`src/rtl/rob_pkg.sv`:
```
// Shared types and default widths for the reorder buffer ring.
package rob_pkg;

  localparam int unsigned ROB_XLEN  = 32;
  localparam int unsigned ROB_REG_W = 5;

  typedef enum logic [1:0] {
    StIdle = 2'd0,
    StWait = 2'd1,
    StDone = 2'd2
  } rob_state_e;

  typedef struct packed {
    rob_state_e                 state;
    logic [ROB_REG_W-1:0]       dest;
    logic                       wb;
    logic [ROB_XLEN-1:0]        value;
  } rob_entry_t;

endpackage

```
`src/rtl/rob_slot.sv`:
```
// One reorder-buffer entry: IDLE -> WAIT on alloc, WAIT -> DONE on capture, back to IDLE on commit.
module rob_slot
  import rob_pkg::*;
#(
  parameter int unsigned XLEN  = ROB_XLEN,
  parameter int unsigned REG_W = ROB_REG_W
) (
  input  logic             clk,
  input  logic             rst_n,
  input  logic             flush,
  input  logic             alloc_en,
  input  logic [REG_W-1:0] alloc_dest,
  input  logic             alloc_wb,
  input  logic             capture_en,
  input  logic [XLEN-1:0]  capture_value,
  input  logic             commit_en,
  output rob_state_e       state,
  output logic [REG_W-1:0] dest,
  output logic             wb,
  output logic [XLEN-1:0]  value
);

  rob_state_e       state_q, state_d;
  logic [REG_W-1:0] dest_q, dest_d;
  logic             wb_q, wb_d;
  logic [XLEN-1:0]  value_q, value_d;

  // Commit wins over capture so a bypassed WAIT entry drops straight to IDLE.
  always_comb begin
    state_d = state_q;
    dest_d  = dest_q;
    wb_d    = wb_q;
    value_d = value_q;
    if (alloc_en) begin
      state_d = StWait;
      dest_d  = alloc_dest;
      wb_d    = alloc_wb;
      value_d = '0;
    end else if (commit_en) begin
      state_d = StIdle;
    end else if (capture_en && state_q == StWait) begin
      state_d = StDone;
      value_d = capture_value;
    end
  end

  always_ff @(posedge clk) begin
    if (!rst_n || flush) begin
      state_q <= StIdle;
      dest_q  <= '0;
      wb_q    <= 1'b0;
      value_q <= '0;
    end else begin
      state_q <= state_d;
      dest_q  <= dest_d;
      wb_q    <= wb_d;
      value_q <= value_d;
    end
  end

  assign state = state_q;
  assign dest  = dest_q;
  assign wb    = wb_q;
  assign value = value_q;

endmodule

```
`src/rtl/reorder_buffer_ring.sv`:
```
// Circular reorder buffer: in-order alloc, tag-addressed CDB capture, in-order retire.
// Define ROB_CDB_BYPASS_EN to let a CDB result for the WAIT head retire in the same cycle.
module reorder_buffer_ring
  import rob_pkg::*;
#(
  parameter int unsigned DEPTH = 8,
  parameter int unsigned XLEN  = ROB_XLEN,
  parameter int unsigned REG_W = ROB_REG_W,
  parameter int unsigned TAG_W = $clog2(DEPTH)
) (
  input  logic             clk,
  input  logic             rst_n,
  input  logic             alloc_valid,
  output logic             alloc_ready,
  input  logic [REG_W-1:0] alloc_dest,
  input  logic             alloc_wb,
  output logic [TAG_W-1:0] alloc_tag,
  input  logic             cdb_valid,
  input  logic [TAG_W-1:0] cdb_tag,
  input  logic [XLEN-1:0]  cdb_value,
  output logic             commit_valid,
  output logic             commit_wen,
  output logic [REG_W-1:0] commit_dest,
  output logic [XLEN-1:0]  commit_value,
  input  logic             flush,
  output logic [TAG_W:0]   count,
  output logic             empty
);

  localparam logic [TAG_W:0] FullCount = (TAG_W+1)'(DEPTH);

  logic [TAG_W-1:0] head_q, head_d;
  logic [TAG_W-1:0] tail_q, tail_d;
  logic [TAG_W:0]   count_q, count_d;

  rob_state_e       slot_state [DEPTH];
  logic [REG_W-1:0] slot_dest  [DEPTH];
  logic             slot_wb    [DEPTH];
  logic [XLEN-1:0]  slot_value [DEPTH];

  rob_state_e       head_state;
  logic             alloc_fire;
  logic             commit_fire;

  assign alloc_ready = (count_q != FullCount);
  assign alloc_tag   = tail_q;
  assign count       = count_q;
  assign empty       = (count_q == '0);
  assign head_state  = slot_state[head_q];

  // alloc_ready is registered-only, so a full ring never reuses the slot freed this cycle.
  assign alloc_fire  = alloc_valid & alloc_ready & ~flush;
  assign commit_fire = commit_valid;

  always_comb begin
    commit_valid = 1'b0;
    commit_value = slot_value[head_q];
    if (!flush) begin
      if (head_state == StDone) begin
        commit_valid = 1'b1;
`ifdef ROB_CDB_BYPASS_EN
      end else if (cdb_valid && cdb_tag == head_q && head_state == StWait) begin
        commit_valid = 1'b1;
        commit_value = cdb_value;
`endif
      end
    end
    commit_wen  = commit_valid & slot_wb[head_q];
    commit_dest = slot_dest[head_q];
  end

  always_comb begin
    head_d  = head_q;
    tail_d  = tail_q;
    count_d = count_q;
    if (commit_fire) head_d = head_q + TAG_W'(1);
    if (alloc_fire)  tail_d = tail_q + TAG_W'(1);
    case ({alloc_fire, commit_fire})
      2'b10:   count_d = count_q + (TAG_W+1)'(1);
      2'b01:   count_d = count_q - (TAG_W+1)'(1);
      default: count_d = count_q;
    endcase
  end

  always_ff @(posedge clk) begin
    if (!rst_n || flush) begin
      head_q  <= '0;
      tail_q  <= '0;
      count_q <= '0;
    end else begin
      head_q  <= head_d;
      tail_q  <= tail_d;
      count_q <= count_d;
    end
  end

  for (genvar i = 0; i < DEPTH; i++) begin : g_slot
    rob_slot #(
      .XLEN  (XLEN),
      .REG_W (REG_W)
    ) u_slot (
      .clk           (clk),
      .rst_n         (rst_n),
      .flush         (flush),
      .alloc_en      (alloc_fire && tail_q == TAG_W'(i)),
      .alloc_dest    (alloc_dest),
      .alloc_wb      (alloc_wb),
      .capture_en    (cdb_valid && cdb_tag == TAG_W'(i)),
      .capture_value (cdb_value),
      .commit_en     (commit_fire && head_q == TAG_W'(i)),
      .state         (slot_state[i]),
      .dest          (slot_dest[i]),
      .wb            (slot_wb[i]),
      .value         (slot_value[i])
    );
  end

endmodule

```
`config.mk`:
```
export PLATFORM = asap7
export DESIGN_NAME = reorder_buffer_ring
export DESIGN_NICKNAME = d
export VERILOG_FILES = /design/src/rtl/rob_pkg.sv /design/src/rtl/rob_slot.sv /design/src/rtl/reorder_buffer_ring.sv
export SDC_FILE = /design/constraint.sdc
export NUM_CORES = 1
export LEC_CHECK = 0
export ABC_CLOCK_PERIOD_IN_PS = 760
export BUFFER_PORTS_ARGS = -buffer_cell BUFx2_ASAP7_75t_R
export CAP_MARGIN = 5
export CORE_MARGIN = 1.2
export CORE_UTILIZATION = 65
export CORNER = BC
export CTS_CLUSTER_SIZE = 40
export DETAILED_ROUTE_END_ITERATION = 8
export HOLD_SLACK_MARGIN = 3.0
export PLACE_DENSITY = 0.82
export SLEW_MARGIN = 30
export SYNTH_ARGS = -nofsm -noshare
export SYNTH_HDL_FRONTEND = slang
export SYNTH_HIERARCHICAL = 1
export SYNTH_MINIMUM_KEEP_SIZE = 0
export SYNTH_SLANG_ARGS = --single-unit
```
`constraint.sdc`:
```
# times in ps, capacitances in fF
create_clock -name clk -period 760 [get_ports clk]
set_input_delay 38 -clock clk [delete_from_list [all_inputs] [get_ports clk]]
set_output_delay 38 -clock clk [all_outputs]
set_load 1 [all_outputs]
```
======== Yosys cells after proc, flatten, opt, wreduce, memory -nomap -nowiden ========
Cells that the tools add are included.
operators by class
  mux-type cells .......................... 39
  magnitude comparators ................... 1
  bitwise operators ....................... 13
  reduce and logical (&&, ||, !) cells .... 71
  add/subtract/negate cells ............... 4
  equal/unequal tests ..................... 33
operators by type and width
  cell                                                              number
  32-bit binary-select mux with 3-bit select                        1
  32-bit two-way mux                                                2
  3-bit == test (second input constant)                             12
  1-bit logical AND                                                 32
  1-bit two-way mux                                                 28
  3-bit nonzero test                                                8
  3-bit OR reduction                                                8
  2-bit by 1-bit == test with 1-bit output (second input constant)  9
  3-bit by 2-bit == test with 1-bit output (second input constant)  6
  2-bit AND reduction                                               8
  2-bit OR reduction                                                8
  5-bit binary-select mux with 3-bit select                         1
  5-bit two-way mux                                                 2
  3-bit by 1-bit == test with 1-bit output (second input constant)  3
  3-bit logical NOT                                                 3
  1-bit inverter                                                    9
  4-bit one-hot mux with 2 select lines                             1
  3-bit by 1-bit adder with 3-bit output (second input constant)    2
  2-bit binary-select mux with 3-bit select                         1
  4-bit by 1-bit adder with 4-bit output (second input constant)    1
  2-bit == test (second input constant)                             2
  4-bit greater-or-equal comparator (second input constant)         1
  4-bit logical NOT                                                 1
  2-bit two-way mux                                                 2
  8 further kinds                                                   10
word-level totals
  bits of input ports ..................... 46
  logic and storage cells ................. 204
  flip-flop bits (word level) ............. 330
  output and inout bits ................... 48

======== Longest topological paths before layout ========
Gate-level depths: netlist of the first run.
  word-level depth ........................ 10
  gate-level depth with buffers ........... 12
  depth with buffers taken out ............ 11

======== Modules after synthesis ========
Netlist of the first run, hierarchy kept.
by module, submodules not included
  module               seq. area each (sq um)  times used  area each (sq um)  cells each
  rob_slot             11.664                  8           23.751             183
  reorder_buffer_ring  2.916                   1           50.636             510

======== Worst setup path after synthesis of the first run ========
OpenSTA, ideal clock, no wires.
  kind .................................... register to register
  start ................................... register head_q[1]
  end ..................................... register g_slot[7].u_slot.value_q[28]
  required time ........................... 749.9 ps
  cell stages (with the launch flop) ...... 11
  data arrival time ....................... 250.0 ps
  library setup time ...................... 10.1 ps
  setup slack ............................. 499.9 ps
  clock period less this slack ............ 260.1 ps
  path buffers ............................ 5
  path through ............................ DFFHQNx1 -> BUFx6f -> BUFx2 -> NOR2x1 -> BUFx2 -> BUFx2 -> AND2x2 -> OR2x6 -> BUFx6f -> OR3x1 -> OA211x2
on the way
  word-level cells in the longest chain between the ends .. 10
  elaborated cells between the ends (all ways) .. 11
  those cells by class .................... eq/ne (2); mux (5); bitwise (2); reduce/logical (2)
ends and longest elaborated chain
  item                                                    RTL line                    source
  start, declared                                         reorder_buffer_ring.sv:32   logic [TAG_W-1:0] head_q, head_d;
  start signal, assigned                                  reorder_buffer_ring.sv:87   head_q <= '0;
  start signal, assigned                                  reorder_buffer_ring.sv:91   head_q <= head_d;
  3-bit inverter with 4-bit output (implied by the code)  reorder_buffer_ring.sv:49   assign head_state = slot_state[head_q];
  2-bit binary-select mux with 3-bit select               reorder_buffer_ring.sv:49
  2-bit two-way mux (implied by the code) (2 in series)   reorder_buffer_ring.sv:49
  2-bit == test                                           reorder_buffer_ring.sv:59   if (head_state == StDone) begin
  1-bit two-way mux                                       reorder_buffer_ring.sv:59
  1-bit two-way mux                                       reorder_buffer_ring.sv:58   if (!flush) begin
  1-bit logical AND (*)                                   reorder_buffer_ring.sv:110  .commit_en (commit_fire && head_q == TAG_W'(i)),
  1-bit inverter (no line) (*)                            -
  2-bit AND reduction (no line) (*)                       -
  end signal, assigned                                    rob_slot.sv:57              value_q <= value_d;
  end, declared                                           rob_slot.sv:26              logic [XLEN-1:0] value_q, value_d;
Mark *: on every way between the ends. The rest lies on a longest branch, timed or not. The select of a mux whose other input is x is not followed.
A chain may end at the register's enable or synchronous reset.

======== Worst setup path after layout of the first run ========
  start ................................... register head_q[1]
  end ..................................... register g_slot[1].u_slot.value_q[29]
on the way
  word-level cells in the longest chain between the ends .. 10
  elaborated cells between the ends (all ways) .. 11
  those cells by class .................... eq/ne (2); mux (5); bitwise (2); reduce/logical (2)
ends and longest elaborated chain
  item                                                    RTL line
  3-bit inverter with 4-bit output (implied by the code)  reorder_buffer_ring.sv:49
  2-bit binary-select mux with 3-bit select               reorder_buffer_ring.sv:49
  2-bit two-way mux (implied by the code) (2 in series)   reorder_buffer_ring.sv:49
  2-bit == test                                           reorder_buffer_ring.sv:59
  1-bit two-way mux                                       reorder_buffer_ring.sv:59
  1-bit two-way mux                                       reorder_buffer_ring.sv:58
  1-bit logical AND (*)                                   reorder_buffer_ring.sv:110
  1-bit inverter (no line) (*)                            -
  2-bit AND reduction (no line) (*)                       -
  end signal, assigned                                    rob_slot.sv:57
  end, declared                                           rob_slot.sv:26
Marks and branches as above.

==> impl_metrics.json, run 1 <==
{
  "tns_ps": 0,
  "multi_input_area_um2": 114,
  "worstHoldPathType": "in -> reg",
  "drc_errors": 0,
  "clkTransAtPathRegs_ps": 13,
  "drive_gt1_frac": 0.357,
  "area_delta_synth_final_pct": 3.11,
  "place_congestion": 0.579,
  "grt_max_degree": 50,
  "ir_drop_v": 0.00184,
  "ys_types": 33,
  "hpwl_um": 3460,
  "dieArea_um2": 468,
  "n_fill_cell": 1871,
  "vias": 18877,
  "yosys_warnings": 40,
  "first_iter_violations": 509,
  "worstSetupPathType": "reg -> reg",
  "power_leakage_nw": 175,
  "post-route-min-period_ps": 474,
  "synth_fp_nets": 2021,
  "finalCritPeriodShare": 0.624,
  "netlist_area_um2": 241,
  "cap_violations": 0,
  "cts_resized": 0,
  "wirelength_um": 6010,
  "synthAdderAreaFrac": 0.000848,
  "nNetsFinal": 2012,
  "cts_buffers": 38,
  "synth-simple-area-share": 0.198,
  "synthXorXnorAreaFrac": 0.00279,
  "cts_tree": "built",
  "power_density_mw_per_mm2": 5120,
  "viasPerCell": 8.85,
  "ys_ff_latch": 330,
  "htreeDepth": 2,
  "n_antenna_cell": 0,
  "fin_util": 0.685,
  "ant_nets": 0,
  "slew_viol_final": 0,
  "grtUsageTotal": 0.152,
  "setup-violations-final": 0,
  "io_pins": 94,
  "synth_comb_area_leader": "compound AO/OA/AOI/OAI gates",
  "cp_max_fo": 40,
  "area.sequential_um2": 96.2,
  "hold_viol": 0,
  "outcome": "completed",
  "fin_worst_skew_ps": 5.30,
  "clk_path_buf_depth": 3,
  "initial_utilization": 0.664,
  "die_h_um": 21.6,
  "syn-instance-count": 1974,
  "grt_pass1_wl_um": 9020,
  "coreArea_um2": 362,
  "synth-main-ff-cell": "DFFHQNx1",
  "clk-insertion-delay-late_ps": 73,
  "cts_setup_buffers": 0,
  "port_buffers": 93,
  "grt_pass1_vias": 16672,
  "ys_seq_area_frac": 0.400,
  "slew_headroom": 0.394,
  "dieWidth_um": 21.6,
  "cts_hold_buffers": 7,
  "cp_data_required_time_ps": 827,
  "crit_path_start_kind": "flop",
  "avgRoutedWirePerCell_um": 2.82,
  "clock_sinks": 330,
  "tightest_slew_ps": 194,
  "max_clock_freq_mhz": 2110,
  "synth_compound_area_frac": 0.270,
  "arrival_ps": 541,
  "clockRootBuffer": "BUFx4",
  "first_pass_iters": 4,
  "overflow": 0,
  "avgSynthCellArea_um2": 0.122,
  "rows": 70,
  "synthArstFlopShare": 0,
  "rsz0062_at_grt": "no",
  "worst_setup_path_end_kind": "flop"
}
-- power by group --
group | switching, W | internal (W)
Combinational | 0.0000358 | 0.0000131
Sequential | 0.00000107 | 0.000657
Clock | 0.000241 | 0.000321
Total | 0.000278 | 0.000991
-- registers in the layout, summed over array words and instances (netlist names) --
register and count:
g_slot.u_slot/value 256, g_slot.u_slot/dest 40, g_slot.u_slot/state 16, g_slot.u_slot/wb 8, count 4, alloc_tag 3, head_q 3
-- cells in the mapped netlist (26+ instances only) --
cell type	count	area share
AO221x1	29	0.018
BUFx3	33	0.012
AO21x1	160	0.058
BUFx6f	26	0.016
DFFHQNx1	330	0.40
AND2x2	101	0.037
INVx1	361	0.066
BUFx2	82	0.025
OR3x1	259	0.094
OA211x2	317	0.15
NAND2x1	54	0.020
AND3x1	40	0.015
OA21x2	47	0.020
-- layout by cell type (no fill, tap or decap), types with 12 or more instances in the layout --
cell      Yosys  layout
INVx1       361     360
DFFHQNx1    330     329
OA211x2     317     317
OR3x1       259     259
AO21x1      160     160
BUFx2        82     112
AND2x2      101     101
NAND2x1      54      54
OA21x2       47      47
AND3x1       40      40
BUFx8         0      34
AO221x1      29      29
NOR2x1       20      20
OR2x2        20      20
AO222x2      20      20
AND4x1       12      12
-- worst paths after layout --
check	start	endpoint	slack, ps	cells after the start
max	head_q[1]	g_slot[1].u_slot/value[29]	286	8
min	alloc_wb	g_slot[7].u_slot/wb	7	3
max reg2reg	head_q[1]	g_slot[1].u_slot/value[29]	286	8
min reg2reg	g_slot[2].u_slot/value[13]	g_slot[2].u_slot/value[13]	51	2
-- per-layer routing --
layer,vias to the layer above,part of all wire,routed length (µm),GRT usage
M1,6756,-,-,-
M2,10109,0.34,2060,0.365
M3,1844,0.48,2880,0.310
M4,168,0.16,939,0.0391
M5,0,0.022,133,0.0242
M6,0,0,0,0
M7,-,0,0,0
-- critical path: stages, from the launching register on --
cell and delay (ps):
DFFHQNx2 87, INVx2 72, OR3x1 37, AND3x1 18
NOR3x1 20, AND2x2 24, OR2x6 27, NOR2x1 90
OA211x2 53
-- logic make-up (layout without fill, tap and decap cells) --
| kind of cell | count (synthesis) | after routing |
|---|---|---|
| compound gates | 585 | 585 |
| xor+xnor | 4 | 4 |
| fa+ha+maj | 1 | 1 |
| buf+inv | 528 | 546 |
| flops | 330 | 330 |
| simple gates | 526 | 526 |
-- per-stage QoR --
step / hold WS (ps) / area [µm²] / instances / power (W) / worst slack (ps)
global route: 3.42 / 248 / 2132 / 0.00129 / 280
finish: 7.17 / 248 / 2132 / 0.00127 / 286
detailed placement: 50.6 / 238 / 2056 / 0.000726 / 308
global placement: 50.7 / 238 / 2056 / 0.000725 / 315
CTS: 3.15 / 248 / 2130 / 0.00126 / 306
floorplan: 48.7 / 241 / 1974 / 0.000708 / 500
-- final cells by class --
| class | count | area share |
|---|---|---|
| clock buffers | 66 | 0.0398 |
| well taps | 140 | 0.0165 |
| clock inverters | 1 | 0.000294 |
| multi-input cells | 1116 | 0.457 |
| repair buffers | 108 | 0.0321 |
| flip-flops and latches | 330 | 0.388 |
| inverters | 371 | 0.0660 |
Note: power is estimated with default switching activity, not from simulation.
==> run 2, diff against run 1 <==
- ABC_CLOCK_PERIOD_IN_PS: 760 -> 463
- CORE_UTILIZATION: 65 -> 62
- PLACE_DENSITY: 0.82 -> 0.79
- clock period: 760 -> 463 ps (I/O delays scaled with it)
==> run 2 against run 1 <==
  * Worst hold slack better by 1.1 ps
  * Sequential power up 64%
  * Sequential share of layout area down 1.2 points
  * Non-clock buffer count up 115
==> impl_metrics.json, run 2 (synthesized netlist as in run 1, its figures left out) <==
{
  "fin_util": 0.670,
  "port_buffers": 93,
  "grt_max_degree": 84,
  "slowest_delay_ps": 77,
  "grtUsageTotal": 0.148,
  "switching_share": 0.226,
  "slew_headroom": 0.395,
  "clock_sinks": 330,
  "setup-violations-final": 0,
  "grt_pass1_wl_um": 9170,
  "clockRootBuffer": "BUFx4",
  "ant_nets": 0,
  "finalCritPeriodShare": 0.836,
  "cap_violations": 0,
  "dieArea_um2": 488,
  "ir_drop_v": 0.00332,
  "p_clk_frac": 0.423,
  "largest_reg_flops": 256,
  "area_delta_synth_final_pct": 6.45,
  "layout_commonest_cell": "INVx1",
  "viasPerCell": 8.49,
  "die_h_um": 22.1,
  "hp-start": "cdb_value[25]",
  "cts_hold_buffers": 107,
  "grt_pass1_vias": 16856,
  "p_seq_frac": 0.528,
  "mostFrequentLayoutCells": "INVx1 (361), DFFHQNx1 (329), OA211x2 (317), OR3x1 (259), BUFx2 (222)",
  "crit_path_start_kind": "flop",
  "cts_resized": 0,
  "rsz0062_at_grt": "no",
  "power_leakage_nw": 180,
  "clkTransAtPathRegs_ps": 12,
  "dieWidth_um": 22.1,
  "cts_tree": "built",
  "cp_slowest_cell": "NOR2x1",
  "avgRoutedWirePerCell_um": 2.73,
  "wirelength_um": 6140,
  "first_pass_iters": 4,
  "drc_errors": 0,
  "cp_data_required_time_ps": 526,
  "io_pins": 94,
  "drive_gt1_frac": 0.393,
  "place_congestion": 0.573,
  "cpMostUsedCell": "AND2x2",
  "cts_buffers": 39,
  "r2r_cells": 6,
  "hold_depth": 5,
  "cts_setup_buffers": 0,
  "cp_num_buf_inv": 1,
  "tns_ps": 0,
  "r2r_end": "g_slot[4].u_slot/value[24]",
  "path_cells": "BUFx6f, AND2x2, AND2x2, OR2x6, NOR2x1, OA211x2",
  "slew_viol_final": 0,
  "rows": 72,
  "wl_m4_um": 891,
  "outcome": "completed",
  "max_clock_freq_mhz": 2580,
  "worstHoldPathType": "in -> reg",
  "r2r_start": "head_q[1]",
  "wl_m2_um": 2130,
  "hpwl_um": 3530,
  "worstSetupPathType": "reg -> reg",
  "htreeDepth": 2,
  "clk_path_buf_depth": 3,
  "coreArea_um2": 382,
  "power.switching_w": 0.000463,
  "min_to": "g_slot[0].u_slot/value[25]",
  "ff2ff_setup_slack_ps": 76,
  "combPwrFrac": 0.048,
  "cpLargestDelayFamily": "simple AND/OR/NAND/NOR gates",
  "m3_length_um": 2990,
  "worst_setup_path_end_kind": "flop",
  "vias": 19123,
  "hold_viol": 0,
  "p_int_w": 0.00158,
  "power_density_mw_per_mm2": 7980,
  "nNetsFinal": 2128,
  "first_iter_violations": 548,
  "fin_worst_skew_ps": 6.59,
  "arrival_ps": 450,
  "n_antenna_cell": 0,
  "overflow": 0,
  "clk-insertion-delay-late_ps": 76,
  "tightest_slew_ps": 193,
  "cp_max_fo": 83,
  "initial_utilization": 0.630,
  "post-route-min-period_ps": 387
}
## run 2: cell type report
type	count	area, µm²
clock buffer	65	8.95
clock inverter	4	0.321
fill	2070	126
inverter	371	16.4
multi-input combinational	1116	114
sequential	330	96.2
tap	144	4.20
timing repair buffer	223	16.5
## run 2: through the flow
stage	area [µm²]	power (W)	hold slack [ps]	worst slack, ps	std cells
6_report	256	0.00204	8.29	76.0	2253
3_3_place_gp	239	0.00119	50.5	101	2070
3_5_place_dp	239	0.00119	50.7	96.5	2070
5_1_grt	256	0.00208	4.31	68.6	2253
2_1_floorplan	241	0.00116	33.9	203	1974
4_1_cts	256	0.00204	3.38	82.8	2246
## run 2: metal layers
metal / GRT usage / vias to the layer above / share of wire
M1: - / 6987 / -
M4: 0.0387 / 148 / 0.15
M3: 0.309 / 1765 / 0.49
M2: 0.346 / 10220 / 0.35
M6: 0 / 0 / 0.00065
M5: 0.0220 / 3 / 0.020
M7: 0 / - / 0
## run 2: worst max path at each step
stage | start | to | slack [ps] | cells past startpoint
floorplan | head_q[1] | g_slot[7].u_slot/value[28] | 203 | 10
global placement | head_q[1] | g_slot[4].u_slot/value[23] | 101 | 6
detailed placement | head_q[1] | g_slot[4].u_slot/value[22] | 97 | 6
CTS | head_q[1] | commit_value[24] | 83 | 7
global route | head_q[1] | commit_value[24] | 69 | 7
finish | head_q[1] | g_slot[4].u_slot/value[24] | 76 | 6
## run 2: tightest hold or removal path, stage by stage
cell and delay [ps]:
BUFx2 10, BUFx2 12, BUFx2 19, AND4x1 14
OA21x2 16
## run 2: power groups by stage
stage	clock network, W	logic (W)	registers (W)
detailed placement	0	0.0000773	0.00111
finish	0.000866	0.0000990	0.00108
global placement	0	0.0000767	0.00111
global route	0.000895	0.000102	0.00108
CTS	0.000860	0.0000961	0.00108
floorplan	0	0.0000479	0.00111
==> run 3, diff against run 2 <==
- ABC_CLOCK_PERIOD_IN_PS: 463 -> 350
- CORE_UTILIZATION: 62 -> 56
- PLACE_DENSITY: 0.79 -> 0.75
- clock period: 463 -> 350 ps (I/O delays scaled with it)
==> run 3 against run 2 <==
  * Flip-flop and latch count unchanged
  * Total power is 33% higher
  * Wire length is 2.7% higher
  * Sequential power is 32% higher
  * Worst setup slack worse by 68 ps
  * Count of clock-buffer cells in the layout is 3 higher
  * Worst hold slack gained 0.74 ps
  * Non-clock buffer count grew 33
  * Critical path depth increased by 1
  * Critical endpoint is now commit_value[8]
  * Largest power group unchanged
==> impl_metrics.json, run 3 (synthesized netlist as in run 1, its figures left out) <==
{
  "clkTransAtPathRegs_ps": 12,
  "wl_m4_um": 906,
  "p_seq_frac": 0.525,
  "layout_commonest_cell": "INVx1",
  "cts_tree": "built",
  "cp_slowest_cell": "DFFHQNx2",
  "avgRoutedWirePerCell_um": 2.75,
  "clockRootBuffer": "BUFx4",
  "fin_hold_ws_ps": 9.03,
  "max_clock_freq_mhz": 2920,
  "arrival_ps": 325,
  "tightest_slew_ps": 194,
  "hpwl_um": 3750,
  "rsz0062_at_grt": "no",
  "worst_setup_path_end_kind": "output port",
  "crit_start": "head_q[0]",
  "p_clk_frac": 0.426,
  "r2r_start": "head_q[1]",
  "htreeDepth": 2,
  "instances_no_fill": 2294,
  "setup-violations-final": 0,
  "fin_worst_skew_ps": 5.12,
  "port_buffers": 93,
  "initial_utilization": 0.567,
  "grtUsageTotal": 0.138,
  "cap_violations": 0,
  "cp_data_required_time_ps": 333,
  "grt_pass1_wl_um": 9310,
  "die_h_um": 23.1,
  "worstSetupPathType": "reg -> out",
  "final_cell_area_um2": 260,
  "slew_headroom": 0.394,
  "crit_path_start_kind": "flop",
  "drc_errors": 0,
  "worstHoldPathType": "in -> reg",
  "dieArea_um2": 535,
  "clock_sinks": 330,
  "power_density_mw_per_mm2": 10500,
  "drive_gt1_frac": 0.402,
  "outcome": "completed",
  "slowest_delay_ps": 52,
  "cpMostUsedCell": "AND2x2",
  "cpLargestDelayFamily": "buffers and inverters",
  "n_fill_cell": 2263,
  "dpl_cell_area_um2": 241,
  "tns_ps": 0,
  "finalCritPeriodShare": 0.978,
  "first_iter_violations": 565,
  "largest_reg_flops": 256,
  "coreArea_um2": 424,
  "wirelength_um": 6310,
  "mostFrequentLayoutCells": "INVx1 (361), DFFHQNx1 (328), OA211x2 (317), OR3x1 (259), BUFx2 (225)",
  "hold_viol": 0,
  "cp_max_fo": 41,
  "m3_length_um": 3050,
  "overflow": 0,
  "vias": 19214,
  "grt_pass1_vias": 16749,
  "nNetsFinal": 2161,
  "power_leakage_nw": 185,
  "wl_m2_um": 2190,
  "clk-insertion-delay-late_ps": 74,
  "io_pins": 94,
  "cts_buffers": 39,
  "slew_viol_final": 0,
  "post-route-min-period_ps": 342,
  "rows": 76,
  "cp_num_buf_inv": 3,
  "first_pass_iters": 4,
  "switching_share": 0.223,
  "dieWidth_um": 23.1,
  "n_antenna_cell": 0,
  "area_delta_synth_final_pct": 7.97,
  "grt_max_degree": 57,
  "place_congestion": 0.582,
  "path_cells": "BUFx3, AND2x2, BUFx5, AO222x2, AND2x2, AO21x1, BUFx2",
  "ir_drop_v": 0.00481,
  "p_int_w": 0.00212,
  "clk_path_buf_depth": 3,
  "hp-start": "rst_n",
  "ant_nets": 0,
  "power.switching_w": 0.000608,
  "dp.cells": 2104,
  "viasPerCell": 8.38,
  "combPwrFrac": 0.049
}
==> run 3: final timing paths <==
check                          endpoint  cells after the start  slack, ps
max                     commit_value[8]                      7          8
min           g_slot[6].u_slot/state[0]                      4          9
max reg2reg  g_slot[3].u_slot/value[22]                      9         39
min reg2reg   g_slot[1].u_slot/value[5]                      2         51
==> run 3: worst reg2reg max path: cells and delay by family (launching register included) <==
family	cells	stage delay, ps
buffers and inverters	2	63
and+or+nand+nor	6	155
DFF	1	51
AOI/OAI and AO/OA	1	33
==> run 3: layout make-up <==
cell class	instances	area (µm²)	share of cell area
Multi-Input combinational cell	1116	114	0.437
Tap cell	152	4.43	0.0171
Inverter	371	16.4	0.0630
Clock inverter	1	0.117	0.000449
Timing Repair Buffer	256	19.7	0.0759
Sequential cell	330	96.3	0.370
Clock buffer	68	9.33	0.0359
==> run 3: per-stage QoR <==
stage           util  setup WS (ps)  power, W
2_1_floorplan      -           89.9   0.00154
3_3_place_gp   0.568           43.8   0.00158
3_5_place_dp   0.568           35.2   0.00158
4_1_cts        0.611          0.920   0.00272
5_1_grt        0.612           2.08   0.00277
6_report       0.612           7.64   0.00272
==> run 3: routing by layer <==
| metal | GRT usage | up-vias | part of all wire |
|---|---|---|---|
| M1 | - | 7054 | - |
| M2 | 0.322 | 10255 | 0.35 |
| M3 | 0.284 | 1702 | 0.48 |
| M4 | 0.0396 | 201 | 0.14 |
| M5 | 0.0232 | 2 | 0.024 |
| M6 | 0 | 0 | 0 |
| M7 | 0 | - | 0 |
==> run 3: power by group through the flow <==
stage / Sequential, W / Combinational [W] / Clock, W
floorplan: 0.00147 / 0.0000634 / 0
global placement: 0.00147 / 0.000106 / 0
detailed placement: 0.00147 / 0.000107 / 0
CTS: 0.00143 / 0.000132 / 0.00116
global route: 0.00143 / 0.000138 / 0.00121
finish: 0.00143 / 0.000134 / 0.00116
==> run 3: what timing repair did <==
item / in CTS / in global routing
endpoints found under the setup margin: 26 / 24
hold buffers: 114 / 1
resized for setup: 6 / 3
hold endpoints to repair: 329 / 1
setup buffers: 0 / 6
